--- src/rtl/hazard_ctrl.sv ---
// Pipeline hazard unit: load-use/branch/RAW stalls, operand forwarding, multi-cycle mul/div hold.
// Stall and forward outputs are combinational; md_busy follows md_start by one edge for md_len-1 cycles.
// The unit is itself the backpressure source; it never waits on anything downstream.
// Build option: define HAZARD_FWD_EN to enable forwarding; without it, RAW hazards on E/M stall instead.
module hazard_ctrl (
   input  logic        clk,
   input  logic        rst_n,
   input  logic [4:0]  Rs_D,
   input  logic [4:0]  Rt_D,
   input  logic [4:0]  Rs_E,
   input  logic [4:0]  Rt_E,
   input  logic [4:0]  WriteReg_E,
   input  logic [4:0]  WriteReg_M,
   input  logic [4:0]  WriteReg_W,
   input  logic        RegWrite_E,
   input  logic        RegWrite_M,
   input  logic        RegWrite_W,
   input  logic        MemToReg_E,
   input  logic        MemToReg_M,
   input  logic        Branch_D,
   input  logic        md_start,
   input  logic [5:0]  md_len,
   output logic        StallF,
   output logic        StallD,
   output logic        FlushE,
   output logic [1:0]  ForwardA_E,
   output logic [1:0]  ForwardB_E,
   output logic        ForwardA_D,
   output logic        ForwardB_D,
   output logic        md_busy,
   output logic [15:0] stall_cnt
);

   typedef enum logic {RUN, MD_WAIT} md_state_t;

   md_state_t  state_q, state_d;
   logic [5:0] md_cnt_q, md_cnt_d;
   logic       lwstall, brstall, rawstall, stall;

   // $0 is hardwired to zero, so it never creates a dependency
   function automatic logic reg_hit(input logic [4:0] src, input logic [4:0] dst);
      return (src != 5'd0) && (src == dst);
   endfunction

   logic hit_d_e, hit_d_m;
   assign hit_d_e = reg_hit(Rs_D, WriteReg_E) | reg_hit(Rt_D, WriteReg_E);
   assign hit_d_m = reg_hit(Rs_D, WriteReg_M) | reg_hit(Rt_D, WriteReg_M);

   // load in EX feeding the instruction in ID cannot be forwarded in time
   assign lwstall = MemToReg_E & RegWrite_E & hit_d_e;

   // branches compare in ID, so ALU results in EX and loads in MEM are too late
   assign brstall = Branch_D & ((RegWrite_E & hit_d_e) | (MemToReg_M & hit_d_m));

`ifdef HAZARD_FWD_EN
   assign rawstall = 1'b0;

   // EX operand select, MEM result wins over WB since it is younger
   always_comb begin
      ForwardA_E = 2'b00;
      ForwardB_E = 2'b00;
      if (RegWrite_M && reg_hit(Rs_E, WriteReg_M))
         ForwardA_E = 2'b10;
      else if (RegWrite_W && reg_hit(Rs_E, WriteReg_W))
         ForwardA_E = 2'b01;
      if (RegWrite_M && reg_hit(Rt_E, WriteReg_M))
         ForwardB_E = 2'b10;
      else if (RegWrite_W && reg_hit(Rt_E, WriteReg_W))
         ForwardB_E = 2'b01;
   end

   assign ForwardA_D = RegWrite_M & reg_hit(Rs_D, WriteReg_M);
   assign ForwardB_D = RegWrite_M & reg_hit(Rt_D, WriteReg_M);
`else
   // no bypass paths: any pending write in EX or MEM must drain before ID reads
   assign rawstall   = (RegWrite_E & hit_d_e) | (RegWrite_M & hit_d_m);
   assign ForwardA_E = 2'b00;
   assign ForwardB_E = 2'b00;
   assign ForwardA_D = 1'b0;
   assign ForwardB_D = 1'b0;

   logic unused_fwd;
   assign unused_fwd = ^{Rs_E, Rt_E, WriteReg_W, RegWrite_W};
`endif

   assign md_busy = (state_q == MD_WAIT);
   assign stall   = lwstall | brstall | rawstall | md_busy;
   assign StallF  = stall;
   assign StallD  = stall;
   assign FlushE  = stall;

   // mul/div sequencing: md_cnt counts the remaining busy cycles
   always_comb begin
      state_d  = state_q;
      md_cnt_d = md_cnt_q;
      case (state_q)
         RUN: begin
            if (md_start && (md_len >= 6'd2)) begin
               state_d  = MD_WAIT;
               md_cnt_d = md_len - 6'd1;
            end
         end
         MD_WAIT: begin
            md_cnt_d = md_cnt_q - 6'd1;
            if (md_cnt_q == 6'd1)
               state_d = RUN;
         end
      endcase
   end

   // FSM state and counter registers
   always_ff @(posedge clk or negedge rst_n) begin
      if (!rst_n) begin
         state_q  <= RUN;
         md_cnt_q <= 6'd0;
      end else begin
         state_q  <= state_d;
         md_cnt_q <= md_cnt_d;
      end
   end

   // saturating count of stalled cycles
   always_ff @(posedge clk or negedge rst_n) begin
      if (!rst_n)
         stall_cnt <= 16'd0;
      else if (StallD && (stall_cnt != 16'hFFFF))
         stall_cnt <= stall_cnt + 16'd1;
   end

endmodule

--- config.mk ---
export PLATFORM = asap7
export DESIGN_NAME = hazard_ctrl
export DESIGN_NICKNAME = d
export VERILOG_FILES = /design/src/rtl/hazard_ctrl.sv
export SDC_FILE = /design/constraint.sdc
export NUM_CORES = 1
export LEC_CHECK = 0
export ABC_AREA = 1
export BUFFER_PORTS_ARGS = -buffer_cell BUFx2_ASAP7_75t_R
export CAP_MARGIN = 0
export CORE_MARGIN = 1.5
export CORE_UTILIZATION = 58
export CORNER = TC
export CTS_CLUSTER_SIZE = 30
export DETAILED_ROUTE_END_ITERATION = 10
export PLACE_DENSITY = 0.87
export REMOVE_ABC_BUFFERS = 1
export SLEW_MARGIN = 20
export SYNTH_ARGS = -nofsm -noshare
export SYNTH_HDL_FRONTEND = slang
export SYNTH_SLANG_ARGS = --single-unit
--- constraint.sdc ---
# times in ps, capacitances in fF
create_clock -name clk -period 580 [get_ports clk]
set_input_delay 29 -clock clk [delete_from_list [all_inputs] [get_ports clk]]
set_output_delay 29 -clock clk [all_outputs]
set_load 2 [all_outputs]
--- asap7_excerpts/config.mk ---
# From asap7/config.mk (excerpt)
# A value set with ?= is a default, which the design's own settings replace.
export DONT_USE_CELLS          = *x1p*_ASAP7* *xp*_ASAP7*
export DONT_USE_CELLS          += SDF* ICG*
export IO_PLACER_H             ?= M4
export IO_PLACER_V             ?= M5
export MIN_ROUTING_LAYER       ?= M2
export MIN_CLK_ROUTING_LAYER   ?= M4
export MAX_ROUTING_LAYER       ?= M7
--- asap7_excerpts/tech.lef ---
# From asap7/lef/asap7_tech_1x_201209.lef (excerpt)
LAYER M2
  TYPE ROUTING ;
  DIRECTION HORIZONTAL ;
  WIDTH 0.018 ;
  PITCH 0.045 0.036 ;
END M2
LAYER M3
  TYPE ROUTING ;
  DIRECTION VERTICAL ;
  PITCH 0.036 ;
  WIDTH 0.018 ;
END M3
LAYER M4
  TYPE ROUTING ;
  DIRECTION HORIZONTAL ;
  PITCH 0.048 ;
  WIDTH 0.024 ;
END M4
LAYER M5
  TYPE ROUTING ;
  DIRECTION VERTICAL ;
  PITCH 0.048 ;
  WIDTH 0.024 ;
END M5
LAYER M6
  TYPE ROUTING ;
  DIRECTION HORIZONTAL ;
  PITCH 0.064 ;
  WIDTH 0.032 ;
END M6
LAYER M7
  TYPE ROUTING ;
  DIRECTION VERTICAL ;
  PITCH 0.064 ;
  WIDTH 0.032 ;
  TYPE ROUTING ;
  DIRECTION VERTICAL ;
END M7
# From asap7/lef/asap7sc7p5t_28_R_1x_220121a.lef (excerpt)
SITE asap7sc7p5t
  CLASS CORE ;
  SIZE 0.054 BY 0.270 ;
END asap7sc7p5t
--- asap7_excerpts/setRC.tcl ---
# From asap7/setRC.tcl (excerpt)
# kohm/um and fF/um, for estimates until the routed wires are extracted.
set_layer_rc -layer M2 -resistance 4.62311E-02 -capacitance 1.84542E-01
set_layer_rc -layer M3 -resistance 3.63251E-02 -capacitance 1.53955E-01
set_layer_rc -layer M4 -resistance 2.03083E-02 -capacitance 1.89434E-01
set_layer_rc -layer M5 -resistance 1.93005E-02 -capacitance 1.71593E-01
set_layer_rc -layer M6 -resistance 1.18619E-02 -capacitance 1.76146E-01
set_layer_rc -layer M7 -resistance 1.25311E-02 -capacitance 1.47030E-01
set_wire_rc -signal -resistance 3.23151E-02 -capacitance 1.73323E-01
set_wire_rc -clock -resistance 5.13971E-02 -capacitance 1.44549E-01
--- asap7_excerpts/cells.lib ---
/* Parts of the Liberty data used for synthesis and timing (excerpt, values as in the source). It
   holds, for a selection of cell families, the type with the most instances after synthesis of the
   first run. It also covers part of the worst setup path after layout of the first run. Some of
   that path's arcs have their delay table, with only the index points near the path's slews and
   loads. Where several tables fit an arc's edges, the slowest sets its delay; tables that set no
   delay on this path are left out. The other tables are samples, cut to their first index points.
   Units and nominal conditions, the same in each file, are given once. Everything else is left out.
   */
/* asap7/lib/NLDM/asap7sc7p5t_AO_RVT_TT_nldm_211120.lib.gz */
library (asap7sc7p5t_AO_RVT_TT_nldm_211120) {
  delay_model : table_lookup;
  capacitive_load_unit (1,ff);
  leakage_power_unit : "1pW";
  time_unit : "1ps";
  voltage_unit : "1V";
  nom_temperature : 25;
  nom_voltage : 0.7;
  operating_conditions (PVT_0P7V_25C) {
    process : 1;
    temperature : 25;
    voltage : 0.7;
  }
  lu_table_template (delay_template_7x7_x1) {
    variable_1 : input_net_transition;
    variable_2 : total_output_net_capacitance;
  }
  cell (AOI21x1_ASAP7_75t_R) {
    area : 0.11664;
    pin (Y) {
      direction : output;
      function : "(!A1 * !B) + (!A2 * !B)";
      timing () {
        related_pin : "B";
        timing_sense : negative_unate;
        timing_type : combinational;
        when : "(A1 * !A2)";
        cell_rise (delay_template_7x7_x1) {
          index_1 ("10, 20");
          index_2 ("0.72, 1.44");
          values ( \
            "11.7541, 14.7002", \
            "14.8806, 17.9231" \
          );
        }
      }
    }
    pin (A1) {
      direction : input;
      capacitance : 1.11252;
    }
    pin (A2) {
      direction : input;
      capacitance : 0.963289;
    }
    pin (B) {
      direction : input;
      capacitance : 1.13437;
    }
  }
}
/* asap7/lib/NLDM/asap7sc7p5t_INVBUF_RVT_TT_nldm_220122.lib.gz */
library (asap7sc7p5t_INVBUF_RVT_TT_nldm_211120) {
  lu_table_template (delay_template_7x7_x1) {
    variable_1 : input_net_transition;
    variable_2 : total_output_net_capacitance;
  }
  cell (BUFx3_ASAP7_75t_R) {
    area : 0.08748;
    pin (Y) {
      direction : output;
      function : "A";
      timing () {
        related_pin : "A";
        timing_sense : positive_unate;
        timing_type : combinational;
        cell_rise (delay_template_7x7_x1) {
          index_1 ("10, 20");
          index_2 ("11.52, 23.04, 46.08, 92.16");
          values ( \
            "31.6066, 46.9681, 77.5072, 138.462", \
            "34.7612, 50.1283, 80.6707, 141.619" \
          );
        }
      }
    }
    pin (A) {
      direction : input;
      capacitance : 0.62959;
    }
  }
  cell (INVx1_ASAP7_75t_R) {
    area : 0.04374;
    leakage_power () {
      value : 51.1588;
    }
    pin (Y) {
      direction : output;
      function : "!A";
    }
    pin (A) {
      direction : input;
      capacitance : 0.619928;
    }
  }
}
/* asap7/lib/NLDM/asap7sc7p5t_SEQ_RVT_TT_nldm_220123.lib */
library (asap7sc7p5t_SEQ_RVT_TT_nldm_220123) {
  lu_table_template (delay_template_7x7) {
    variable_1 : input_net_transition;
    variable_2 : total_output_net_capacitance;
  }
  power_lut_template (passive_power_template_7x1) {
    variable_1 : input_transition_time;
  }
  cell (DFFASRHQNx1_ASAP7_75t_R) {
    area : 0.37908;
    leakage_power () {
      value : 288.555;
    }
    pin (QN) {
      direction : output;
      function : "IQN";
      timing () {
        related_pin : "CLK";
        timing_sense : non_unate;
        timing_type : rising_edge;
        cell_rise (delay_template_7x7) {
          index_1 ("40, 80");
          index_2 ("5.76, 11.52");
          values ( \
            "89.7751, 114.05", \
            "97.6775, 121.97" \
          );
        }
      }
    }
    pin (CLK) {
      direction : input;
      capacitance : 0.462899;
      internal_power () {
        when : "(!D * !RESETN * !SETN * !QN)";
        rise_power (passive_power_template_7x1) {
          index_1 ("5, 10, 20");
          values ( \
            "0.267014, 0.264108, 0.259228" \
          );
        }
      }
    }
    pin (D) {
      direction : input;
      capacitance : 0.561679;
    }
    pin (RESETN) {
      direction : input;
      capacitance : 0.73979;
    }
    pin (SETN) {
      direction : input;
      capacitance : 1.07945;
    }
    ff (IQN,IQNN) {
      clear : "!SETN";
      clocked_on : "CLK";
      next_state : "!D";
      preset : "!RESETN";
    }
  }
}
/* asap7/lib/NLDM/asap7sc7p5t_SIMPLE_RVT_TT_nldm_211120.lib.gz */
library (asap7sc7p5t_SIMPLE_RVT_TT_nldm_211120) {
  lu_table_template (delay_template_7x7_x1) {
    variable_1 : input_net_transition;
    variable_2 : total_output_net_capacitance;
  }
  power_lut_template (power_template_7x7_x1) {
    variable_1 : input_transition_time;
    variable_2 : total_output_net_capacitance;
  }
  cell (NAND2x1_ASAP7_75t_R) {
    area : 0.08748;
    pin (Y) {
      direction : output;
      function : "(!A) + (!B)";
      timing () {
        related_pin : "A";
        timing_sense : negative_unate;
        timing_type : combinational;
        cell_fall (delay_template_7x7_x1) {
          index_1 ("80, 160");
          index_2 ("1.44, 2.88");
          values ( \
            "20.5129, 27.1652", \
            "25.0875, 34.4201" \
          );
        }
      }
    }
    pin (A) {
      direction : input;
      capacitance : 0.990183;
    }
    pin (B) {
      direction : input;
      capacitance : 0.990331;
    }
  }
  cell (NAND2x2_ASAP7_75t_R) {
    area : 0.1458;
    leakage_power () {
      value : 182.471;
    }
    pin (Y) {
      direction : output;
      function : "(!A) + (!B)";
      timing () {
        related_pin : "B";
        timing_sense : negative_unate;
        timing_type : combinational;
        cell_rise (delay_template_7x7_x1) {
          index_1 ("10, 20, 40");
          index_2 ("1.44, 2.88");
          values ( \
            "10.295, 13.3457", \
            "13.4508, 16.9193", \
            "17.9853, 22.6464" \
          );
        }
      }
      internal_power () {
        related_pin : "B";
        rise_power (power_template_7x7_x1) {
          index_1 ("5, 10");
          index_2 ("1.44, 2.88, 5.76");
          values ( \
            "0.393335, 0.408426, 0.424287", \
            "0.377682, 0.391672, 0.403589" \
          );
        }
      }
    }
    pin (A) {
      direction : input;
      capacitance : 1.92205;
    }
    pin (B) {
      direction : input;
      capacitance : 2.03952;
    }
  }
  cell (NAND3x2_ASAP7_75t_R) {
    area : 0.2916;
    pin (Y) {
      direction : output;
      function : "(!A) + (!B) + (!C)";
      timing () {
        related_pin : "A";
        timing_sense : negative_unate;
        timing_type : combinational;
        cell_rise (delay_template_7x7_x1) {
          index_1 ("20, 40, 80");
          index_2 ("2.88, 5.76");
          values ( \
            "18.3944, 24.4955", \
            "24.3837, 31.6093", \
            "33.1407, 42.8769" \
          );
        }
      }
    }
    pin (A) {
      direction : input;
      capacitance : 2.64384;
    }
    pin (B) {
      direction : input;
      capacitance : 2.58437;
    }
    pin (C) {
      direction : input;
      capacitance : 2.38467;
    }
  }
  cell (NOR2x1_ASAP7_75t_R) {
    area : 0.08748;
    leakage_power () {
      value : 82.0628;
    }
    pin (Y) {
      direction : output;
      function : "(!A * !B)";
    }
    pin (A) {
      direction : input;
      capacitance : 1.00136;
    }
    pin (B) {
      direction : input;
      capacitance : 1.01718;
    }
  }
  cell (NOR3x2_ASAP7_75t_R) {
    area : 0.2916;
    pin (Y) {
      direction : output;
      function : "(!A * !B * !C)";
      timing () {
        related_pin : "A";
        timing_sense : negative_unate;
        timing_type : combinational;
        cell_fall (delay_template_7x7_x1) {
          index_1 ("20, 40, 80, 160");
          index_2 ("5.76, 11.52, 23.04");
          values ( \
            "21.3697, 31.0792, 50.1119", \
            "27.9257, 37.9333, 56.8102", \
            "36.9405, 50.3461, 71.2372", \
            "50.0055, 68.4342, 95.9335" \
          );
        }
      }
    }
    pin (A) {
      direction : input;
      capacitance : 2.66285;
    }
    pin (B) {
      direction : input;
      capacitance : 2.60414;
    }
    pin (C) {
      direction : input;
      capacitance : 2.40228;
    }
  }
  cell (XOR2x2_ASAP7_75t_R) {
    area : 0.16038;
    leakage_power () {
      value : 239.295;
    }
    pin (Y) {
      direction : output;
      function : "(A * !B) + (!A * B)";
    }
    pin (A) {
      direction : input;
      capacitance : 0.920837;
    }
    pin (B) {
      direction : input;
      capacitance : 0.972031;
    }
  }
}
## Cells and area after synthesis of the first run, for the excerpt's cell types

Cells by type:

| cell type | number | area (µm²) |
|---|---|---|
| NAND2x2 | 33 | 4.811 |
| INVx1 | 32 | 1.400 |
| NAND2x1 | 26 | 2.274 |
| DFFASRHQNx1 | 23 | 8.719 |
| NOR2x1 | 21 | 1.837 |
| XOR2x2 | 15 | 2.406 |
| AOI21x1 | 3 | 0.350 |
| NAND3x2 | 2 | 0.583 |
| NOR3x2 | 2 | 0.583 |
| types not in the excerpt (23) | 93 | 10.789 |
| total | 250 | 33.753 |

## Cell delays on the worst setup path of the routed design of the first run

Extracted parasitics: loads include the wires, and delays are computed at the effective capacitance, not at the whole load.

| start of the path | value |
|---|---|
| path type | register to register |
| launch clock arrival | 50.4 ps |

Arcs:

| cell type | pins | edges | input wire delay (ps) | slew at the input (ps) | fanout | load capacitance (fF) | arc delay (ps) | output arrival (ps) |
|---|---|---|---|---|---|---|---|---|
| DFFASRHQNx1 | CLK to QN | rise to rise | 0.0 | 42.7 | 5 | 6.20 | 91.9 | 142.3 |
| NOR3x2 | A to Y | rise to fall | 0.7 | 68.7 | 4 | 6.00 | 34.7 | 177.7 |
| NAND3x2 | A to Y | fall to rise | 0.5 | 38.1 | 4 | 5.38 | 29.8 | 208.0 |
| NOR3x2 | A to Y | rise to fall | 0.5 | 37.1 | 4 | 6.25 | 27.5 | 236.0 |
| NAND2x2 | B to Y | fall to rise | 1.0 | 34.7 | 2 | 2.09 | 18.7 | 255.6 |
| NOR2x1 | B to Y | rise to fall | 0.3 | 19.9 | 1 | 1.22 | 13.8 | 269.7 |
| AOI21x1 | B to Y | fall to rise | 0.1 | 14.5 | 1 | 0.77 | 13.3 | 283.2 |
| BUFx3 | A to Y | rise to rise | 0.1 | 17.2 | 14 | 26.86 | 48.9 | 332.1 |
| NAND2x1 | A to Y | rise to fall | 9.3 | 94.5 | 1 | 2.14 | 24.7 | 366.1 |
| NAND2x2 | B to Y | fall to rise | 0.2 | 28.1 | 1 | 0.91 | 13.8 | 380.1 |

| end of the path | value |
|---|---|
| data arrival time | 380.2 ps |
| data required time | 614.0 ps |
| path slack | 233.8 ps |

==> results of run 1 <==
through the flow:
stage	instance area, sq um	hold WS, ps
after floorplan	33.9	7.84
after global placement	39.3	48.5
after global routing	40.3	1.85
after CTS	40.2	0.402
final	40.3	5.07
after detailed placement	39.8	48.9
power by group:
| group | internal (uW) | leakage, uW | total (uW) | switching [uW] |
|---|---|---|---|---|
| logic | 10.3 | 0.0314 | 21.7 | 11.4 |
| clock network | 6.25 | 0.000307 | 21.8 | 15.5 |
| registers | 29.6 | 0.00372 | 29.6 | 0 |
cell families after synthesis:
group                     count (synthesis)
and+or+nand+nor                         115
DFF                                      23
other                                     2
xor gates and xnor gates                 35
AOI/OAI and AO/OA                        27
buffers and inverters                    48
metal layers:
| layer | wire (um) | up-vias | share of wire [%] |
|---|---|---|---|
| M4 | 47 | 27 | 8.5 |
| M3 | 261 | 104 | 47 |
| M2 | 204 | 1127 | 37 |
| M5 | 37 | 0 | 6.7 |
| M1 | - | 876 | - |
| M6 | 0 | 0 | 0 |
| M7 | 0 | - | 0 |
cell type report:
type                    count  area, sq um  area share, %
tie cells                  29         1.27           3.15
clock buffers               3        0.219          0.543
flip-flops and latches     23         8.72           21.6
repair buffers             59         4.53           11.3
multi-input cells         177         22.0           54.5
well taps                  54         1.57           3.91
clock inverters             1       0.0875          0.217
inverters                  37         1.92           4.78
what timing repair did:
item,in CTS,in global routing
hold endpoints to repair,24,5
hold buffers,2,1
setup buffers,0,0
registers in the layout, summed over array words and instances (netlist names):
name and count:
md_cnt_q 6, stall_cnt 16, md_busy 1
worst max-delay path, stage by stage, from the launching register on:
cell         delay, ps
DFFASRHQNx1         92
NOR3x2              35
NAND3x2             30
NOR3x2              27
NAND2x2             19
NOR2x1              14
AOI21x1             13
BUFx3               49
NAND2x1             25
NAND2x2             14
cell usage in the layout (no fill, tap or decap):
cell type	netlist	final
BUFx2	9	58
INVx11	1	1
AND3x1	11	11
AO22x1	1	1
TIELOx1	1	6
OAI22x1	3	3
OR4x1	1	1
INVx3	1	1
AOI21x1	3	3
NAND3x1	6	6
NAND3x2	2	2
BUFx6f	1	3
INVx8	1	1
INVx1	32	32
NAND2x1	26	26
NOR3x2	2	2
XNOR2x1	2	2
AND2x2	8	8
TIEHIx1	1	23
INVx4	0	1
DFFASRHQNx1	23	23
OAI21x1	6	6
OA21x2	9	9
AO21x1	5	5
XOR2x2	15	15
NAND2x2	33	33
XOR2x1	4	4
INVx2	2	2
OR3x1	4	4
AND5x1	1	1
NOR2x1	21	21
BUFx3	0	1
XNOR2x2	14	14
path summary, 6_finish.rpt:
path / from / endpoint / slack, ps / cells after the start
worst max-delay path: stall_cnt[0]$_DFFE_PN0P_ / stall_cnt[13]$_DFFE_PN0P_ / 234 / 9
worst min-delay path: md_len[3] / md_cnt_q[3]$_DFFE_PN0P_ / 5 / 3
worst max register to register: stall_cnt[0]$_DFFE_PN0P_ / stall_cnt[13]$_DFFE_PN0P_ / 234 / 9
worst min register to register: md_cnt_q[3]$_DFFE_PN0P_ / md_cnt_q[3]$_DFFE_PN0P_ / 62 / 1
max in group asynchronous: rst_n / stall_cnt[14]$_DFFE_PN0P_ / 535 / 3
min in group asynchronous: rst_n / md_cnt_q[0]$_DFFE_PN0P_ / 15 / 3
==> impl_metrics.tcl, run 1 <==
set metrics [dict create \
    coreArea_sq_um 55.5 \
    place_hpwl_um 483 \
    nNetsFinal 380 \
    layout.cells.non_filler 383 \
    wl_per_cell_um 1.44 \
    rows 27 \
    cts_tree "done" \
    worstPathRequired_ps 614 \
    hold_viol 0 \
    yosysTopAreaCellShare_pct 25.8 \
    setup_tns_ps 0 \
    synth_compound_gate_area_share_pct 8.81 \
    die_h_um 10.6 \
    cp-end-kind "flop" \
    avgSynthCellArea_sq_um 0.135 \
    postRouteAntennaNets 0 \
    area_delta_synth_final_pct 19.4 \
    ctsResizeCount 0 \
    ys_seq_area_share_pct 25.8 \
    drtPass1Iterations 4 \
    placed_cells_incl_taps 376 \
    portBuffers 52 \
    nFillCells 282 \
    routed_wl_um 551 \
    status "finished clean" \
    ys.flop_type "DFFASRHQNx1" \
    synth-simple-area-share_pct 39.4 \
    clock_skew_ps 5.31 \
    period_needed_ps 346 \
    relSlewSlack_pct 67.7 \
    synthTopCellsByCount "NAND2x2 (33), INVx1 (32), NAND2x1 (26)" \
    numCtsBuffers 3 \
    syn_area_sq_um 33.8 \
    dpl_worst_slack_ps 242 \
    drive_above_1_share_pct 45.9 \
    drt_iter0_markers 29 \
    maxCapViolations 0 \
    dieArea_sq_um 113 \
    finish.utilization_pct 72.6 \
    hold_class "in2reg" \
    grt_pass1_vias 2200 \
    clock_path_buffers 2 \
    cp_max_fo 14 \
    period_share_pct 59.7 \
    critPathLaunchType "flop" \
    grt_use_total_pct 6.33 \
    total_power_uw 73.1 \
    synthTopCellsByArea "DFFASRHQNx1 (26%), NAND2x2 (14%), XOR2x2 (7.1%)" \
    clkTransAtPathRegs_ps 43 \
    post-synth-top-count-cell "NAND2x2" \
    gp_congestion 0.519 \
    crit_type "reg2reg" \
    setup_slack_ps 234 \
    htreeDepth 1 \
    cts.sinks 23 \
    cp_data_arrival_time_ps 380 \
    boundaryPins 76 \
    ir_worst_vdd_mv 0.719 \
    synth_top_area_cell "DFFASRHQNx1" \
    grtUsagem2_pct 12.7 \
    drv_slew 0 \
    grt_util_m4_pct 2.31 \
    root_buffer "BUFx2" \
    synth-seq-cells 23 \
    worst_pin_slew_ps 104 \
    yosysUniqueCellTypes 32 \
    async_flop_share_pct 100 \
    vias_per_cell 5.57 \
    synth_cells 250 \
    grt_first_pass_wirelength_um 955 \
    yosys.area_share.xor_xnor_pct 16.9 \
    vias 2134 \
    grt.busiest_layer "M3" \
    grt_max_degree 24 \
    yosysWarnings 1 \
    synth-adder-area-share_pct 0 \
    start_util_pct 60.8 \
    powerDensity_nw_per_um2 1810 \
    synth_comb_area_leader "simple AND/OR/NAND/NOR gates" \
    die_w_um 10.6 \
    grt_remaining_overflow 0 \
    max_clock_freq_ghz 2.89 \
    antenna_cells 0 \
    setup_viol 0 \
    leakagePower_uw 0.0355 \
    m3_usage_pct 12.8 \
    clk_latency_ps 51 \
    drc 0 \
    rsz0062_at_grt "no" \
]
(Power assumes the default switching activity.)
==> run 2, diff against run 1 <==
--- a/config.mk
+++ b/config.mk
@@ -9,11 +9,11 @@
 export BUFFER_PORTS_ARGS = -buffer_cell BUFx2_ASAP7_75t_R
 export CAP_MARGIN = 0
 export CORE_MARGIN = 1.5
-export CORE_UTILIZATION = 58
+export CORE_UTILIZATION = 49
 export CORNER = TC
 export CTS_CLUSTER_SIZE = 30
 export DETAILED_ROUTE_END_ITERATION = 10
-export PLACE_DENSITY = 0.87
+export PLACE_DENSITY = 0.78
 export REMOVE_ABC_BUFFERS = 1
 export SLEW_MARGIN = 20
 export SYNTH_ARGS = -nofsm -noshare
==> constraint.sdc (replaced) <==
# times in ps, capacitances in fF
create_clock -name clk -period 290 [get_ports clk]
set_input_delay 14.5 -clock clk [delete_from_list [all_inputs] [get_ports clk]]
set_output_delay 14.5 -clock clk [all_outputs]
set_load 2 [all_outputs]
==> impl_metrics.tcl, run 2 (synthesis gave the netlist of run 1 again) <==
set metrics [dict create \
    status "finished clean" \
    vias_per_cell 5.38 \
    grt_remaining_overflow 0 \
    finish.utilization_pct 63.5 \
    dpl_worst_slack_ps 2.54 \
    htreeDepth 1 \
    worstPathRequired_ps 325 \
    dieArea_sq_um 128 \
    period_share_pct 97.4 \
    r2r_end "stall_cnt[13]$_DFFE_PN0P_" \
    die_h_um 11.3 \
    drc 0 \
    grt_first_pass_wirelength_um 962 \
    gp_congestion 0.535 \
    setup_viol 0 \
    cp_max_fo 8 \
    clkTransAtPathRegs_ps 41 \
    largest-register "stall_cnt" \
    critPathLaunchType "flop" \
    cp-end-kind "flop" \
    grt_use_total_pct 5.78 \
    numCtsBuffers 3 \
    clk_latency_ps 50 \
    place_hpwl_um 493 \
    setup_slack_ps 7.52 \
    clock_skew_ps 4.33 \
    relSlewSlack_pct 66.9 \
    register_area_sq_um 8.72 \
    layout_common_cells "BUFx2 (60), NAND2x2 (33), INVx1 (32), NAND2x1 (26)" \
    layout_commonest_cell "BUFx2" \
    die_w_um 11.3 \
    powerDensity_nw_per_um2 3720 \
    routed_wl_um 567 \
    clock_path_buffers 2 \
    hold_class "in2async" \
    leakagePower_uw 0.0399 \
    drtPass1Iterations 2 \
    area_delta_synth_final_pct 25.8 \
    cp_data_arrival_time_ps 317 \
    portBuffers 52 \
    period_needed_ps 282 \
    drt_iter0_markers 11 \
    grt_pass1_vias 2226 \
    ir_worst_vdd_mv 1.18 \
    drive_above_1_share_pct 49.3 \
    cts.sinks 23 \
    cts_tree "done" \
    wl_per_cell_um 1.38 \
    hold_ws_ps 0.259 \
    r2r_start "stall_cnt[4]$_DFFE_PN0P_" \
    nNetsFinal 402 \
    drv_slew 0 \
    maxCapViolations 0 \
    largest_reg_flops 16 \
    hold_viol 0 \
    postRouteAntennaNets 0 \
    placed_cells_incl_taps 396 \
    vias 2211 \
    nFillCells 353 \
    reg2reg_depth 9 \
    grt_max_degree 24 \
    root_buffer "BUFx2" \
    coreArea_sq_um 66.9 \
    rows 30 \
    multiInputGateArea_sq_um 22.0 \
    start_util_pct 50.4 \
    r2r_slack_ps 8 \
    boundaryPins 76 \
    layout.cells.non_filler 411 \
    crit_type "reg2reg" \
    max_clock_freq_ghz 3.54 \
    antenna_cells 0 \
    worst_pin_slew_ps 106 \
    rsz0062_at_grt "yes" \
]
==> run 2: repair_timing <==
item,4_1_cts,5_1_grt
setup buffers,2,4
cloned,0,0
pin swaps,0,1
gates resized for setup,0,3
hold buffers,5,0
endpoints found under the hold margin,25,0
setup endpoints to repair,6,10
==> run 2: worst max-delay path, stage by stage, from the launching register on <==
cell and delay [ps]:
DFFASRHQNx1 91, INVx8 14, NAND3x2 23, NOR3x2 23, NAND2x2 18, NOR2x1 14, AOI21x1 22, BUFx6f 30
NAND2x1 17, NAND2x2 12
==> run 2: per-stage QoR <==
stage / area, sq um / power (uW) / TNS (ps)
6_report: 42.5 / 158 / 0
5_1_grt: 42.5 / 164 / -0.809
4_1_cts: 42.1 / 159 / 0
3_5_place_dp: 41.0 / 104 / 0
3_3_place_gp: 41.0 / 104 / 0
2_1_floorplan: 33.9 / 88.9 / -1107
==> run 2: worst max path at each step <==
stage	end	slack, ps	startpoint
global route	stall_cnt[11]$_DFFE_PN0P_	-0.8	stall_cnt[4]$_DFFE_PN0P_
floorplan	stall_cnt[13]$_DFFE_PN0P_	-81	stall_cnt[0]$_DFFE_PN0P_
global placement	stall_cnt[14]$_DFFE_PN0P_	7	stall_cnt[2]$_DFFE_PN0P_
CTS	stall_cnt[10]$_DFFE_PN0P_	0.2	stall_cnt[2]$_DFFE_PN0P_
detailed placement	stall_cnt[6]$_DFFE_PN0P_	3	stall_cnt[2]$_DFFE_PN0P_
finish	stall_cnt[13]$_DFFE_PN0P_	8	stall_cnt[4]$_DFFE_PN0P_
==> run 2: layout make-up <==
type,count,share of cell area (%)
flip-flops and latches,23,20.5
clock buffers,4,0.996
tie cells,29,2.99
inverters,37,4.53
repair buffers,81,15.1
well taps,60,4.12
multi-input cells,177,51.7
==> run 2: report_power, final <==
| part | switching [uW] | internal [uW] |
|---|---|---|
| Combinational | 22.9 | 20.9 |
| Clock | 30.0 | 25.2 |
| Sequential | 0 | 59.1 |
| Total | 52.8 | 105 |
==> run 2: per-layer routing <==
layer,part of all wire [%],global-route usage [%],vias up,wire (um)
M7,0,0,-,0
M6,0,0,0,0
M5,5.8,2.49,0,33
M4,8.8,2.15,27,50
M3,47,11.5,103,268
M2,38,12.2,1156,215
M1,-,-,925,-
==> run 3, diff against run 2 <==
--- a/config.mk
+++ b/config.mk
@@ -9,11 +9,13 @@
 export BUFFER_PORTS_ARGS = -buffer_cell BUFx2_ASAP7_75t_R
 export CAP_MARGIN = 0
 export CORE_MARGIN = 1.5
-export CORE_UTILIZATION = 49
+export CORE_UTILIZATION = 50
 export CORNER = TC
+export CTS_BUF_LIST = BUFx2_ASAP7_75t_R
+export CTS_CLUSTER_DIAMETER = 40
 export CTS_CLUSTER_SIZE = 30
 export DETAILED_ROUTE_END_ITERATION = 10
-export PLACE_DENSITY = 0.78
+export PLACE_DENSITY = 0.8
 export REMOVE_ABC_BUFFERS = 1
 export SLEW_MARGIN = 20
 export SYNTH_ARGS = -nofsm -noshare
==> impl_metrics.tcl, run 3 (synthesis gave the netlist of run 1 again) <==
set metrics [dict create \
    hold_class "in2async" \
    routed_wl_um 573 \
    largest-register "stall_cnt" \
    m4_length_um 47 \
    area_delta_synth_final_pct 25.9 \
    vias_per_cell 5.50 \
    portBuffers 52 \
    relSlewSlack_pct 68.1 \
    p_switching_uw 52.1 \
    nFillCells 351 \
    status "finished clean" \
    clk_latency_ps 49 \
    maxCapViolations 0 \
    layout_common_cells "BUFx2 (59), NAND2x2 (34), INVx1 (32), NAND2x1 (25)" \
    root_buffer "BUFx2" \
    numCtsBuffers 3 \
    p_seq_share_pct 41.1 \
    netSwitchingFraction_pct 36.3 \
    grt_use_total_pct 5.80 \
    power.internal_uw 91.6 \
    path_cells "INVx8, NAND3x2, BUFx6f, INVx1, NAND2x1, NOR2x1, NAND2x1, XOR2x2, NAND2x2, NAND2x2" \
    clock_skew_ps 4.67 \
    setup_viol 0 \
    die_w_um 11.2 \
    wl_m3_um 279 \
    layout.cells.non_filler 410 \
    rows 29 \
    largest_reg_flops 16 \
    p_clk_share_pct 28.6 \
    cpPeakStageDelay_ps 90 \
    reg2reg_depth 10 \
    htreeDepth 1 \
    antenna_cells 0 \
    cts.sinks 23 \
    cp_max_fo 3 \
    crit_type "reg2reg" \
    drc 0 \
    vias 2254 \
    wl_per_cell_um 1.40 \
    max_clock_freq_ghz 3.59 \
    powerDensity_nw_per_um2 3380 \
    r2r_slack_ps 11 \
    drtPass1Iterations 2 \
    cp_data_arrival_time_ps 313 \
    cp-end-kind "flop" \
    start_util_pct 52.9 \
    grt_remaining_overflow 0 \
    die_h_um 11.2 \
    ir_worst_vdd_mv 1.52 \
    grt_first_pass_wirelength_um 967 \
    boundaryPins 76 \
    gp_congestion 0.526 \
    wl_m2_um 213 \
    rsz0062_at_grt "no" \
    r2r_start "stall_cnt[4]$_DFFE_PN0P_" \
    drive_above_1_share_pct 49.7 \
    nNetsFinal 403 \
    drv_slew 0 \
    worst_pin_slew_ps 102 \
    worstPathRequired_ps 324 \
    clkTransAtPathRegs_ps 41 \
    dieArea_sq_um 126 \
    period_share_pct 96.2 \
    placed_cells_incl_taps 394 \
    grt_max_degree 24 \
    period_needed_ps 279 \
    cts_tree "done" \
    hold_ws_ps 1.46 \
    place_hpwl_um 498 \
    r2r_end "stall_cnt[11]$_DFFE_PN0P_" \
    postRouteAntennaNets 0 \
    slowest_stage "DFFASRHQNx1" \
    grt_pass1_vias 2235 \
    coreArea_sq_um 63.8 \
    drt_iter0_markers 32 \
    hold_viol 0 \
    layout_commonest_cell "BUFx2" \
    critPathLaunchType "flop" \
    leakagePower_uw 0.0403 \
    p_comb_share_pct 30.3 \
    clock_path_buffers 2 \
]
run 3: layout make-up:
type	count	area, sq um	area share (%)
Inverter	37	1.92	4.53
Clock inverter	1	0.0583	0.137
Timing Repair Buffer	82	6.59	15.5
Tie cell	29	1.27	2.99
Clock buffer	3	0.219	0.515
Multi-Input combinational cell	177	22.0	51.8
Tap cell	58	1.69	3.98
Sequential cell	23	8.72	20.5
run 3: power groups by stage:
stage | Sequential, uW | Combinational, uW | Clock (uW)
floorplan | 61.5 | 27.4 | 0
global placement | 61.5 | 42.4 | 0
detailed placement | 61.5 | 42.8 | 0
CTS | 59.2 | 43.7 | 41.8
global route | 59.1 | 46.1 | 43.8
finish | 59.2 | 43.5 | 41.1
run 3: how the worst max path moves through the flow:
stage | from | end | slack, ps
4_1_cts | stall_cnt[2]$_DFFE_PN0P_ | stall_cnt[14]$_DFFE_PN0P_ | 0.5
6_report | stall_cnt[4]$_DFFE_PN0P_ | stall_cnt[11]$_DFFE_PN0P_ | 11
3_5_place_dp | stall_cnt[2]$_DFFE_PN0P_ | stall_cnt[14]$_DFFE_PN0P_ | 2
3_3_place_gp | stall_cnt[2]$_DFFE_PN0P_ | stall_cnt[11]$_DFFE_PN0P_ | 8
5_1_grt | stall_cnt[2]$_DFFE_PN0P_ | stall_cnt[11]$_DFFE_PN0P_ | 0.4
2_1_floorplan | stall_cnt[0]$_DFFE_PN0P_ | stall_cnt[13]$_DFFE_PN0P_ | -81
run 3: per-layer routing:
layer	share of wire [%]	track usage, %
M2	37	12.1
M3	49	11.7
M4	8.2	2.05
M5	5.6	2.45
M6	0	0
M7	0	0
run 3: stage by stage:
stage | util [%] | power (uW) | TNS [ps] | setup WS, ps | instance area (sq um)
3_5_place_dp | 64.2 | 104 | 0 | 2.25 | 41.0
4_1_cts | 65.4 | 145 | 0 | 0.517 | 41.8
6_report | 66.5 | 144 | 0 | 11.2 | 42.5
3_3_place_gp | 64.2 | 104 | 0 | 7.89 | 41.0
5_1_grt | 66.5 | 149 | 0 | 0.368 | 42.5
2_1_floorplan | - | 88.9 | -1107 | -80.9 | 33.9
run 3: repair_timing:
action / CTS / global route
endpoints found under the hold margin: 25 / 0
hold buffers: 4 / 0
resized for setup: 0 / 5
setup endpoints to repair: 6 / 9
pin swaps: 0 / 2
setup buffers: 2 / 6
run 3: critical path: cells and delay by family, from the launching register on:
family                 cells  cell delay (ps)
buffers and inverters      3               45
XOR/XNOR                   1               27
flip-flops                 1               90
AND/OR/NAND/NOR            6               99
